### src/rtl/reg_cycle_arb.sv
// Bus-cycle arbiter: internal register acks, WD33C93 CPU accesses and
// WD33C93 DMA byte transfers share one strobe sequencer; all outputs registered.
module reg_cycle_arb #(
  parameter int STROBE_CYCLES = 4
) (
  input  logic CLK,
  input  logic RST,
  input  logic AS_,
  input  logic RW,
  input  logic REG_HIT,
  input  logic WDREGREQ,
  input  logic DREQ_,
  input  logic DMA_EN,
  input  logic DMADIR,
  output logic DSACK0_,
  output logic DSACK1_,
  output logic REG_LE,
  output logic SCSI_CS_,
  output logic IOR_,
  output logic IOW_,
  output logic DACK_,
  output logic DMA_XFER,
  output logic BUSY
);

  typedef enum logic [3:0] {
    IDLE,
    REG_ACK,
    WD_SETUP,
    WD_STROBE,
    WD_HOLD,
    CPU_ACK,
    DMA_SETUP,
    DMA_STROBE,
    DMA_HOLD
  } state_t;

  localparam logic [3:0] CNT_LOAD = 4'(STROBE_CYCLES - 1);

  state_t     state_q, state_d;
  logic       pri_dma_q, pri_dma_d;
  logic [3:0] cnt_q, cnt_d;
  logic       rw_q, rw_d;
  logic       dir_q, dir_d;

  logic dsack0_q, dsack0_d;
  logic dsack1_q, dsack1_d;
  logic reg_le_q, reg_le_d;
  logic cs_q, cs_d;
  logic ior_q, ior_d;
  logic iow_q, iow_d;
  logic dack_q, dack_d;
  logic xfer_q, xfer_d;
  logic busy_q, busy_d;

  logic cpu_reg, cpu_wd, dma_rq;
  logic strobe_rd;

  assign cpu_reg = !AS_ & REG_HIT;
  assign cpu_wd  = !AS_ & WDREGREQ & !REG_HIT;
  assign dma_rq  = !DREQ_ & DMA_EN;

  always_ff @(posedge CLK) begin
    if (RST) begin
      state_q   <= IDLE;
      pri_dma_q <= 1'b0;
      cnt_q     <= 4'd0;
      rw_q      <= 1'b0;
      dir_q     <= 1'b0;
      dsack0_q  <= 1'b1;
      dsack1_q  <= 1'b1;
      reg_le_q  <= 1'b0;
      cs_q      <= 1'b1;
      ior_q     <= 1'b1;
      iow_q     <= 1'b1;
      dack_q    <= 1'b1;
      xfer_q    <= 1'b0;
      busy_q    <= 1'b0;
    end else begin
      state_q   <= state_d;
      pri_dma_q <= pri_dma_d;
      cnt_q     <= cnt_d;
      rw_q      <= rw_d;
      dir_q     <= dir_d;
      dsack0_q  <= dsack0_d;
      dsack1_q  <= dsack1_d;
      reg_le_q  <= reg_le_d;
      cs_q      <= cs_d;
      ior_q     <= ior_d;
      iow_q     <= iow_d;
      dack_q    <= dack_d;
      xfer_q    <= xfer_d;
      busy_q    <= busy_d;
    end
  end

  // Outputs are decoded from the next state so they appear in the first
  // cycle of each state while still coming straight from flops.
  always_comb begin
    state_d   = state_q;
    pri_dma_d = pri_dma_q;
    cnt_d     = cnt_q;
    rw_d      = rw_q;
    dir_d     = dir_q;
    reg_le_d  = 1'b0;
    dsack0_d  = 1'b1;
    dsack1_d  = 1'b1;
    cs_d      = 1'b1;
    ior_d     = 1'b1;
    iow_d     = 1'b1;
    dack_d    = 1'b1;
    xfer_d    = 1'b0;
    busy_d    = 1'b0;
    strobe_rd = 1'b0;

    case (state_q)
      IDLE: begin
        if (cpu_reg) begin
          state_d  = REG_ACK;
          reg_le_d = !RW;
        end else if (cpu_wd && (!dma_rq || !pri_dma_q)) begin
          state_d   = WD_SETUP;
          rw_d      = RW;
          pri_dma_d = 1'b1;
        end else if (dma_rq) begin
          state_d   = DMA_SETUP;
          dir_d     = DMADIR;
          pri_dma_d = 1'b0;
        end
      end
      REG_ACK: if (AS_) state_d = IDLE;
      WD_SETUP: begin
        state_d = WD_STROBE;
        cnt_d   = CNT_LOAD;
      end
      WD_STROBE: begin
        if (cnt_q == 4'd0) state_d = WD_HOLD;
        else               cnt_d   = cnt_q - 4'd1;
      end
      // A CPU that already dropped AS_ gets no ack; the strobe still finished.
      WD_HOLD: state_d = AS_ ? IDLE : CPU_ACK;
      CPU_ACK: if (AS_) state_d = IDLE;
      DMA_SETUP: begin
        state_d = DMA_STROBE;
        cnt_d   = CNT_LOAD;
      end
      DMA_STROBE: begin
        if (cnt_q == 4'd0) state_d = DMA_HOLD;
        else               cnt_d   = cnt_q - 4'd1;
      end
      DMA_HOLD: state_d = IDLE;
      default:  state_d = IDLE;
    endcase

    busy_d = (state_d != IDLE);
    case (state_d)
      REG_ACK: begin
        dsack0_d = 1'b0;
        dsack1_d = 1'b0;
      end
      WD_SETUP, WD_HOLD: cs_d = 1'b0;
      WD_STROBE: begin
        cs_d      = 1'b0;
        strobe_rd = rw_d;
        ior_d     = !strobe_rd;
        iow_d     = strobe_rd;
      end
      CPU_ACK: dsack0_d = 1'b0;
      DMA_SETUP: dack_d = 1'b0;
      DMA_STROBE: begin
        dack_d    = 1'b0;
        strobe_rd = dir_d;
        ior_d     = !strobe_rd;
        iow_d     = strobe_rd;
      end
      DMA_HOLD: begin
        dack_d = 1'b0;
        xfer_d = 1'b1;
      end
      default: ;
    endcase
  end

  assign DSACK0_  = dsack0_q;
  assign DSACK1_  = dsack1_q;
  assign REG_LE   = reg_le_q;
  assign SCSI_CS_ = cs_q;
  assign IOR_     = ior_q;
  assign IOW_     = iow_q;
  assign DACK_    = dack_q;
  assign DMA_XFER = xfer_q;
  assign BUSY     = busy_q;

endmodule
### config.mk
export PLATFORM = asap7
export DESIGN_NAME = reg_cycle_arb
export DESIGN_NICKNAME = d
export VERILOG_FILES = /design/src/rtl/reg_cycle_arb.sv
export SDC_FILE = /design/constraint.sdc
export NUM_CORES = 1
export LEC_CHECK = 0
export BUFFER_PORTS_ARGS = -buffer_cell BUFx2_ASAP7_75t_R
export CAP_MARGIN = 20
export CORE_UTILIZATION = 40
export CORNER = TC
export CTS_CLUSTER_SIZE = 16
export DETAILED_ROUTE_END_ITERATION = 16
export PLACE_DENSITY = 0.58
export SYNTH_ARGS = -nofsm -noshare
export SYNTH_HDL_FRONTEND = slang
export SYNTH_SLANG_ARGS = --single-unit
### constraint.sdc
# times in ps, capacitances in fF
create_clock -name CLK -period 300 [get_ports CLK]
set_clock_uncertainty 10 [all_clocks]
set_input_delay 75 -clock CLK [delete_from_list [all_inputs] [get_ports CLK]]
set_output_delay 75 -clock CLK [all_outputs]
set_load 1 [all_outputs]
==> run_results.csv, run 1 <==
group,metric,value,unit
outcome,status,"completed",
sta,max_freq,3860,MHz
pwr,seq_power_share,49.3,%
setup_path,worstSetupStartpointType,"flip-flop",
cts,cts.path.max_buffers,2,
placement,gp_congestion,0.517,
pwr,p_comb_share,30.7,%
layout,utilization,48.7,%
global_routing,grt_pass1_wl,434,um
logic_synthesis,synth.ff_latch_count,19,
floorplanning,fp.dieArea,65.0,sq um
logic_synthesis,synth_top_area_cell,"DFFHQNx1",
cts,cts.root.buffer_cell,"BUFx2",
hold_path,hp-class,"primary input to flip-flop",
sta,holdWs,35.7,ps
logic_synthesis,synth_top_area_share,37.7,%
floorplanning,initial_utilization,41.3,%
sta,timing_hold_violations_final,0,
sta,drv_slew,0,
floorplanning,core_area,35.6,sq um
drt,route.vias.total,1073,
floorplanning,die_y,8.06,um
pwr,pwr_density_cell,10400,mW/mm^2
cts,clk_pin_slew,33,ps
layout,diodes,0,
flow_run,max-cap-violations,0,
global_routing,grt_overflow,0,
sta,finalCritPeriodShare,86.4,%
global_routing,grt_pass1_vias,1042,
cts,clk_latency,46,ps
logic_synthesis,ys_types,30,
pwr,switching_share,31.1,%
sta,tns,0,ps
layout,area_growth,18.1,%
drt,dr.pass1.iters,2,
placement,io_buffers,17,
layout,final_layout_size_suffix_gt1_share,33.6,%
logic_synthesis,yosysWarnings,1,
global_routing,grt_max_degree,15,
setup_path,cp_data_required_time,215,ps
pwr,max-vdd-ir-drop,2.44,mV
sta,slew_headroom,80.3,%
logic_synthesis,synthTopCellsByArea,"DFFHQNx1, INVx1, OR3x1, OA211x2, AO21x1",
floorplanning,boundaryPins,18,
cts,h-tree-depth,1,
pwr,p_leak,14.9,nW
sta,setup_viol,0,
layout,nets,150,
sta,rsz0062_at_grt,"false",
floorplanning,num_rows,22,
setup_path,endpoint_kind,"output pin",
cts,cts_setup_buffers,0,
drt,antenna_left,0,
placement,dpl.hpwl,210,um
pwr,pwr-share-clk,20.0,%
cts,cts_resized,0,
cts,numClockSinks,19,
logic_synthesis,syn_inst,119,
global_routing,groute.usage.overall,5.17,%
logic_synthesis,yosysSeqAreaShare,37.7,%
layout,num-fill-cells,209,
sta,tightest_slew,63.1,ps
cts,numCtsBuffers,3,
setup_path,criticalPathCategory,"flip-flop to output pin",
logic_synthesis,netlist_area,14.7,sq um
setup_path,crit_fanout,6,
placement,dp_cells,180,
floorplanning,die_w,8.06,um
setup_path,arrival,174,ps
cts,postCtsHoldBufs,0,
logic_synthesis,syn_nets,128,
drt,viasPerCell,5.83,
layout,finalNonFillerCells,184,
drt,wl_per_cell,1.38,um
pwr,p_int,0.124,mW
pwr,switching_power,0.0560,mW
drt,remaining_drc_errors,0,
logic_synthesis,postSynthAreaPerCell,0.124,sq um
cts,cts_tree,"done",
sta,min_period,259,ps
drt,wl,254,um
drt,drt_iter0_drc,52,
path summary, 6_finish.rpt:
path | from | endpoint | slack [ps] | cells after the start
worst min-delay path | RW | REG_LE | 36 | 3
worst min register to register | rw_q | rw_q | 62 | 3
worst max-delay path | DMA_XFER | DMA_XFER | 41 | 3
worst max register to register | cnt_q[1] | DSACK1_ | 47 | 5
flip-flops by register name, summed over array words and instances, names as in the netlist:
signal	cells
BUSY	1
DACK_	1
DMA_XFER	1
DSACK0_	1
DSACK1_	1
IOR_	1
IOW_	1
REG_LE	1
SCSI_CS_	1
cnt_q	4
dir_q	1
pri_dma_q	1
rw_q	1
state_q	3
synthesized netlist by cell type:
library cell,count
BUFx2,1
AND3x4,1
AND4x1,1
AOI21x1,3
XNOR2x2,1
OAI21x1,3
OR4x1,3
OR3x1,10
AND4x2,1
NAND2x1,6
NAND3x1,3
NOR2x1,5
AOI22x1,1
OA211x2,7
AO211x2,1
AO21x1,6
BUFx3,1
BUFx6f,3
OAI22x1,2
OA21x2,1
OR5x2,1
AO221x2,1
DFFHQNx1,19
AND2x2,4
AO32x1,2
OR2x2,1
OR4x2,1
INVx2,1
AND3x1,3
INVx1,26
power groups by stage:
stage / sequential [mW] / combinational (mW) / clock (mW)
after floorplan: 0.0925 / 0.0443 / 0
after global placement: 0.0920 / 0.0548 / 0
after detailed placement: 0.0920 / 0.0552 / 0
after CTS: 0.0887 / 0.0553 / 0.0364
after global routing: 0.0889 / 0.0581 / 0.0384
final: 0.0886 / 0.0553 / 0.0360
cells by family after synthesis:
group,Yosys count,share of synthesized area [%]
buffers and inverters,32,12.2
DFF,19,37.7
xor gates and xnor gates,1,1.09
and+or+nand+nor,40,27.2
AOI/OAI and AO/OA,27,21.8
critical path: stages, from the launching register on:
cell,delay (ps)
DFFHQNx1,60
BUFx3,30
INVx2,16
BUFx2,22
cells in the final DEF (no fill, tap or decap), drive strengths merged:
cell,count
INV,27
BUF,26
DFFHQN,19
OR3,10
OA211,7
NAND2,6
AO21,6
NOR2,5
AND2,4
OR4,4
AND3,4
OAI21,3
AOI21,3
NAND3,3
AO32,2
OAI22,2
AND4,2
AO221,1
OR5,1
AO211,1
AOI22,1
XNOR2,1
OR2,1
OA21,1
stage by stage:
step           power, mW  cell area [sq um]  setup WS [ps]
5_1_grt            0.185               17.4           34.7
6_report           0.180               17.4           40.7
4_1_cts            0.180               17.4           41.2
3_5_place_dp       0.147               17.1           24.1
3_3_place_gp       0.147               17.1           27.6
2_1_floorplan      0.137               14.7           38.6
area by class of cell:
class / instances / area [sq um] / area share [%]
repair buffers: 22 / 1.68 / 9.66
clock buffers: 4 / 0.292 / 1.68
multi-input cells: 68 / 7.36 / 42.4
inverters: 27 / 1.20 / 6.89
well taps: 44 / 1.28 / 7.39
flip-flops and latches: 19 / 5.54 / 31.9
layer usage:
layer / up-vias / routed length, um / part of all wire [%] / GRT usage [%]
M6: 0 / 0 / 0 / 0
M2: 564 / 102 / 40 / 10.9
M5: 0 / 7 / 2.8 / 1.78
M4: 10 / 22 / 8.7 / 2.08
M7: - / 0 / 0 / 0
M3: 57 / 122 / 48 / 10.4
M1: 442 / - / - / -
Power figures use the tool's default switching activity.
==> run 2: changes to the inputs <==
--- a/config.mk
+++ b/config.mk
@@ -7,11 +7,13 @@
 export LEC_CHECK = 0
 export BUFFER_PORTS_ARGS = -buffer_cell BUFx2_ASAP7_75t_R
 export CAP_MARGIN = 20
+export CORE_MARGIN = 2.5
 export CORE_UTILIZATION = 40
 export CORNER = TC
 export CTS_CLUSTER_SIZE = 16
 export DETAILED_ROUTE_END_ITERATION = 16
 export PLACE_DENSITY = 0.58
+export SLEW_MARGIN = 5
 export SYNTH_ARGS = -nofsm -noshare
 export SYNTH_HDL_FRONTEND = slang
 export SYNTH_SLANG_ARGS = --single-unit
==> run 2 against run 1 <==
Compared with the run above:
- routed wire length grew 8.3%
- core utilization grew 2.3 points
- combinational power shrank 1%
- non-clock buffer count shrank 1
- via count shrank 4.4%
- power grew 6.2%
- cell count shrank 1.6%
- register-to-register slack lost 18 ps
- global-route usage shrank 2.4 points
- flip-flop and latch count is the same
- sequential power is essentially flat
- critical endpoint is now IOW_
- largest power group unchanged
==> run_results.csv, run 2 (synthesized netlist as in run 1, its figures left out) <==
group,metric,value,unit
cts,clk_pin_slew,34,ps
pwr,switching_share,29.6,%
layout,reg.largest.list,"cnt_q: 4 flops, state_q: 3 flops",
setup_path,worstSetupStartpointType,"flip-flop",
layout,area_growth,18.0,%
cts,cts_resized,0,
cts,cts.root.buffer_cell,"BUFx2",
flow_run,max-cap-violations,0,
placement,dp_worst_setup_slack,23.8,ps
global_routing,grt_max_degree,15,
floorplanning,die_y,11.1,um
global_routing,grt_pass1_vias,945,
setup_path,crit_family,"simple AND/OR/NAND/NOR gates",
cts,cts_setup_buffers,0,
placement,io_buffers,17,
sta,tightest_slew,69.5,ps
sta,setup_viol,0,
floorplanning,initial_utilization,43.2,%
cts,cts.path.max_buffers,2,
floorplanning,fp.dieArea,122,sq um
placement,dpl.hpwl,232,um
drt,antenna_left,0,
drt,remaining_drc_errors,0,
setup_path,arrival,297,ps
setup_path,cpPeakStageDelay,85,ps
drt,viasPerCell,5.67,
placement,gp_congestion,0.465,
sta,max_freq,3690,MHz
cts,cts_tree,"done",
layout,final_area,17.3,sq um
outcome,status,"completed",
sta,finalCritPeriodShare,90.4,%
layout,nets,149,
floorplanning,die_w,11.1,um
pwr,pwr_density_cell,11000,mW/mm^2
sta,slew_headroom,78.3,%
drt,dr_wl_m3,115,um
drt,dr.pass1.iters,2,
setup_path,path_buf_inv,0,
layout,diodes,0,
floorplanning,core_area,34.0,sq um
cts,numCtsBuffers,3,
layout,final_layout_size_suffix_gt1_share,33.1,%
setup_path,crit_fanout,7,
setup_path,path_cells,"AND4x2 > AND3x4 > OA211x2 > AO211x2 > AND2x2",
hold_path,hp-class,"primary input to flip-flop",
cts,postCtsHoldBufs,0,
layout,num-fill-cells,197,
sta,timing_hold_violations_final,0,
setup_path,criticalPathCategory,"flip-flop to flip-flop",
global_routing,groute.usage.overall,2.81,%
floorplanning,boundaryPins,18,
setup_path,crit_slowest_cell,"DFFHQNx1",
pwr,power.total,0.191,mW
pwr,pwr-share-clk,25.0,%
setup_path,cp_data_required_time,326,ps
sta,min_period,271,ps
setup_path,r2r_cells,5,
cts,h-tree-depth,1,
pwr,max-vdd-ir-drop,2.50,mV
drt,dr_wl_m4,24,um
placement,place_area,16.9,sq um
sta,rsz0062_at_grt,"false",
sta,drv_slew,0,
drt,route.vias.total,1026,
drt,wl_m2,125,um
sta,setup_ws,28.8,ps
cts,clk_latency,46,ps
setup_path,worst-path-stages,5,
cts,numClockSinks,19,
layout,layout_common_cells,"INVx1, BUFx2, DFFHQNx1, OR3x1, OA211x2",
floorplanning,num_rows,21,
global_routing,grt_overflow,0,
drt,wl_per_cell,1.52,um
pwr,switching_power,0.0565,mW
layout,largest_register_ff_count,4,
layout,final_common_cell,"INVx1",
layout,utilization,51.0,%
hold_path,hold_depth,3,
sta,tns,0,ps
pwr,p_comb_share,28.6,%
pwr,seq_power_share,46.4,%
layout,regMostFlops,"cnt_q",
global_routing,grt_pass1_wl,448,um
drt,drt_iter0_drc,20,
pwr,p_int,0.135,mW
drt,wl,275,um
setup_path,endpoint_kind,"flip-flop",
pwr,p_leak,14.9,nW
-- run 2: cell types whose count changed in the layout (fill, tap and decap cells not counted) --
| cell | before | now |
|---|---|---|
| BUFx10 | 0 | 1 |
| BUFx2 | 21 | 20 |
| BUFx3 | 5 | 4 |
-- run 2: per-stage QoR --
stage	std cells	hold slack, ps
2_1_floorplan	119	58.0
3_3_place_gp	177	60.4
3_5_place_dp	177	61.1
4_1_cts	181	33.3
5_1_grt	181	31.8
6_report	181	33.7
-- run 2: area by class of cell --
cell class	count	area, sq um	share of cell area, %
multi-input cells	68	7.36	42.5
repair buffers	21	1.59	9.17
flip-flops and latches	19	5.54	32.0
inverters	27	1.20	6.90
well taps	42	1.22	7.06
clock buffers	4	0.423	2.44
-- run 2: worst min-delay path, delay by kind of cell --
| kind | cells | cell delay, ps |
|---|---|---|
| AND/OR/NAND/NOR | 1 | 14 |
| buffers and inverters | 2 | 21 |
-- run 2: path summary, 6_finish.rpt --
kind	from	endpoint	slack (ps)
hold / removal	RW	REG_LE	34
setup / recovery	DMA_XFER	IOW_	29
hold reg to reg	rw_q	rw_q	60
setup reg to reg	DMA_XFER	IOW_	29
-- run 2: layer usage --
layer  global-route usage, %  share of wire, %  vias to the layer above
M3                      4.74                42                       44
M6                         0                 0                        0
M4                      1.44               8.7                        9
M7                         0                 0                        -
M2                      6.69                45                      533
M5                     0.933               3.6                        0
M1                         -                 -                      440
-- run 2: power groups by stage --
stage | Combinational, mW | Clock, mW | Sequential, mW
2_1_floorplan | 0.0443 | 0 | 0.0925
4_1_cts | 0.0551 | 0.0489 | 0.0887
3_5_place_dp | 0.0551 | 0 | 0.0921
6_report | 0.0546 | 0.0478 | 0.0887
5_1_grt | 0.0581 | 0.0515 | 0.0890
3_3_place_gp | 0.0551 | 0 | 0.0921
==> run 3: changes to the inputs <==
--- a/config.mk
+++ b/config.mk
@@ -10,6 +10,7 @@
 export CORE_MARGIN = 2.5
 export CORE_UTILIZATION = 40
 export CORNER = TC
+export CTS_BUF_LIST = BUFx8_ASAP7_75t_R
 export CTS_CLUSTER_SIZE = 16
 export DETAILED_ROUTE_END_ITERATION = 16
 export PLACE_DENSITY = 0.58
==> run 3 against run 2 <==
Compared with the run above:
- core utilization is 0.47 points higher
- critical path type unchanged
- sequential power grew 1%
- fmax increased by 1.5%
- worst hold slack gained 7.7 ps
- critical path depth stayed put
- highest routed layer unchanged
- power increased by 6.4%
==> run_results.csv, run 3 (synthesized netlist as in run 1, its figures left out) <==
group,metric,value,unit
outcome,status,"completed",
hold_path,hp-class,"primary input to flip-flop",
layout,reg.largest.list,"cnt_q: 4 flops, state_q: 3 flops",
layout,final_common_cell,"INVx1",
cts,cts.root.buffer_cell,"BUFx8",
setup_path,arrival,291,ps
setup_path,path_cells,"AND4x2 > AND3x4 > OA211x2 > AO211x2 > AND2x2",
hold_path,hold_depth,3,
layout,final_layout_size_suffix_gt1_share,33.1,%
floorplanning,num_rows,21,
setup_path,path_buf_inv,0,
drt,wl,274,um
cts,cts_resized,0,
flow_run,max-cap-violations,0,
sta,slew_headroom,78.2,%
layout,largest_register_ff_count,4,
floorplanning,die_w,11.1,um
layout,area_growth,19.0,%
setup_path,cpPeakStageDelay,80,ps
placement,dp_cells,177,
layout,layout_common_cells,"INVx1, DFFHQNx1, BUFx2, OR3x1, OA211x2",
floorplanning,fp.dieArea,122,sq um
layout,nets,149,
sta,finalCritPeriodShare,89.1,%
sta,max_freq,3740,MHz
placement,gp_congestion,0.465,
setup_path,crit_end,"IOW_",
setup_path,crit_slowest_cell,"DFFHQNx1",
floorplanning,boundaryPins,18,
cts,numCtsBuffers,3,
sta,timing_hold_violations_final,0,
setup_path,rr_endpoint,"IOW_",
drt,wl_per_cell,1.51,um
floorplanning,core_area,34.0,sq um
cts,cts_tree,"done",
placement,io_buffers,17,
cts,cts_setup_buffers,0,
drt,viasPerCell,5.70,
setup_path,crit_fanout,7,
pwr,p_leak,15.2,nW
sta,rsz0062_at_grt,"false",
cts,clk_latency,45,ps
pwr,max-vdd-ir-drop,3.72,mV
cts,numClockSinks,19,
layout,num-fill-cells,198,
layout,finalNonFillerCells,181,
sta,setup_viol,0,
sta,drv_slew,0,
drt,antenna_left,0,
sta,tightest_slew,69.8,ps
placement,dp_worst_setup_slack,23.8,ps
placement,dpl.hpwl,232,um
drt,drt_iter0_drc,20,
setup_path,worst-path-stages,5,
layout,regMostFlops,"cnt_q",
setup_path,crit_family,"simple AND/OR/NAND/NOR gates",
setup_path,r2r-start,"DMA_XFER",
layout,diodes,0,
cts,h-tree-depth,1,
sta,setup_ws,32.7,ps
floorplanning,initial_utilization,43.2,%
setup_path,cp-startpoint,"DMA_XFER",
setup_path,r2r_cells,5,
setup_path,worstSetupStartpointType,"flip-flop",
cts,cts.path.max_buffers,2,
cts,clk_pin_slew,15,ps
sta,tns,0,ps
drt,remaining_drc_errors,0,
sta,min_period,267,ps
setup_path,regToRegSetupSlack,33,ps
setup_path,cp_data_required_time,324,ps
global_routing,groute.usage.overall,2.79,%
setup_path,endpoint_kind,"flip-flop",
global_routing,grt_max_degree,15,
global_routing,grt_pass1_wl,449,um
pwr,pwr_density_cell,11600,mW/mm^2
drt,dr.pass1.iters,2,
drt,route.vias.total,1031,
cts,postCtsHoldBufs,0,
setup_path,criticalPathCategory,"flip-flop to flip-flop",
global_routing,grt_overflow,0,
global_routing,grt_pass1_vias,939,
floorplanning,die_y,11.1,um
[run 3: cell types whose count changed in the layout (fill, tap and decap cells not counted), sizes merged]
| cell | change |
|---|---|
| INV | +1 |
| BUF | -1 |
[run 3: per-stage QoR]
stage	total power, mW	instance area, sq um	hold slack, ps	util [%]
finish	0.203	17.5	41.5	51.5
global route	0.211	17.5	42.2	51.5
CTS	0.205	17.5	42.0	51.5
detailed placement	0.147	16.9	61.1	49.8
global placement	0.147	16.9	60.4	49.8
floorplan	0.137	14.7	58.0	-
[run 3: tightest hold or removal path: stages]
cell	delay, ps
BUFx2	14
OR3x1	14
INVx1	7
[run 3: how the worst min path moves through the flow]
| stage | to | slack (ps) | startpoint |
|---|---|---|---|
| 6_report | REG_LE | 41 | RW |
| 5_1_grt | REG_LE | 42 | RW |
| 4_1_cts | REG_LE | 42 | RW |
| 3_5_place_dp | rw_q | 61 | rw_q |
| 3_3_place_gp | rw_q | 60 | rw_q |
| 2_1_floorplan | rw_q | 58 | rw_q |
[run 3: per-layer routing]
layer | global-route usage (%) | wire length (um) | vias up
M5 | 0.733 | 9 | 0
M3 | 4.74 | 115 | 42
M7 | 0 | 0 | -
M2 | 6.75 | 124 | 542
M6 | 0 | 0 | 0
M1 | - | - | 440
M4 | 1.44 | 25 | 7
[run 3: report_power, final]
group | internal (mW) | total, mW | switching, mW
clock network | 0.0349 | 0.0590 | 0.0241
registers | 0.0861 | 0.0898 | 0.00368
logic | 0.0252 | 0.0546 | 0.0294
total | 0.146 | 0.203 | 0.0572
[run 3: final cells by class]
| class | count | area (sq um) | area share (%) |
|---|---|---|---|
| Clock buffer | 3 | 0.525 | 3.00 |
| Clock inverter | 1 | 0.0583 | 0.333 |
| Inverter | 27 | 1.20 | 6.83 |
| Multi-Input combinational cell | 68 | 7.36 | 42.1 |
| Sequential cell | 19 | 5.54 | 31.7 |
| Tap cell | 42 | 1.22 | 7.00 |
| Timing Repair Buffer | 21 | 1.59 | 9.08 |
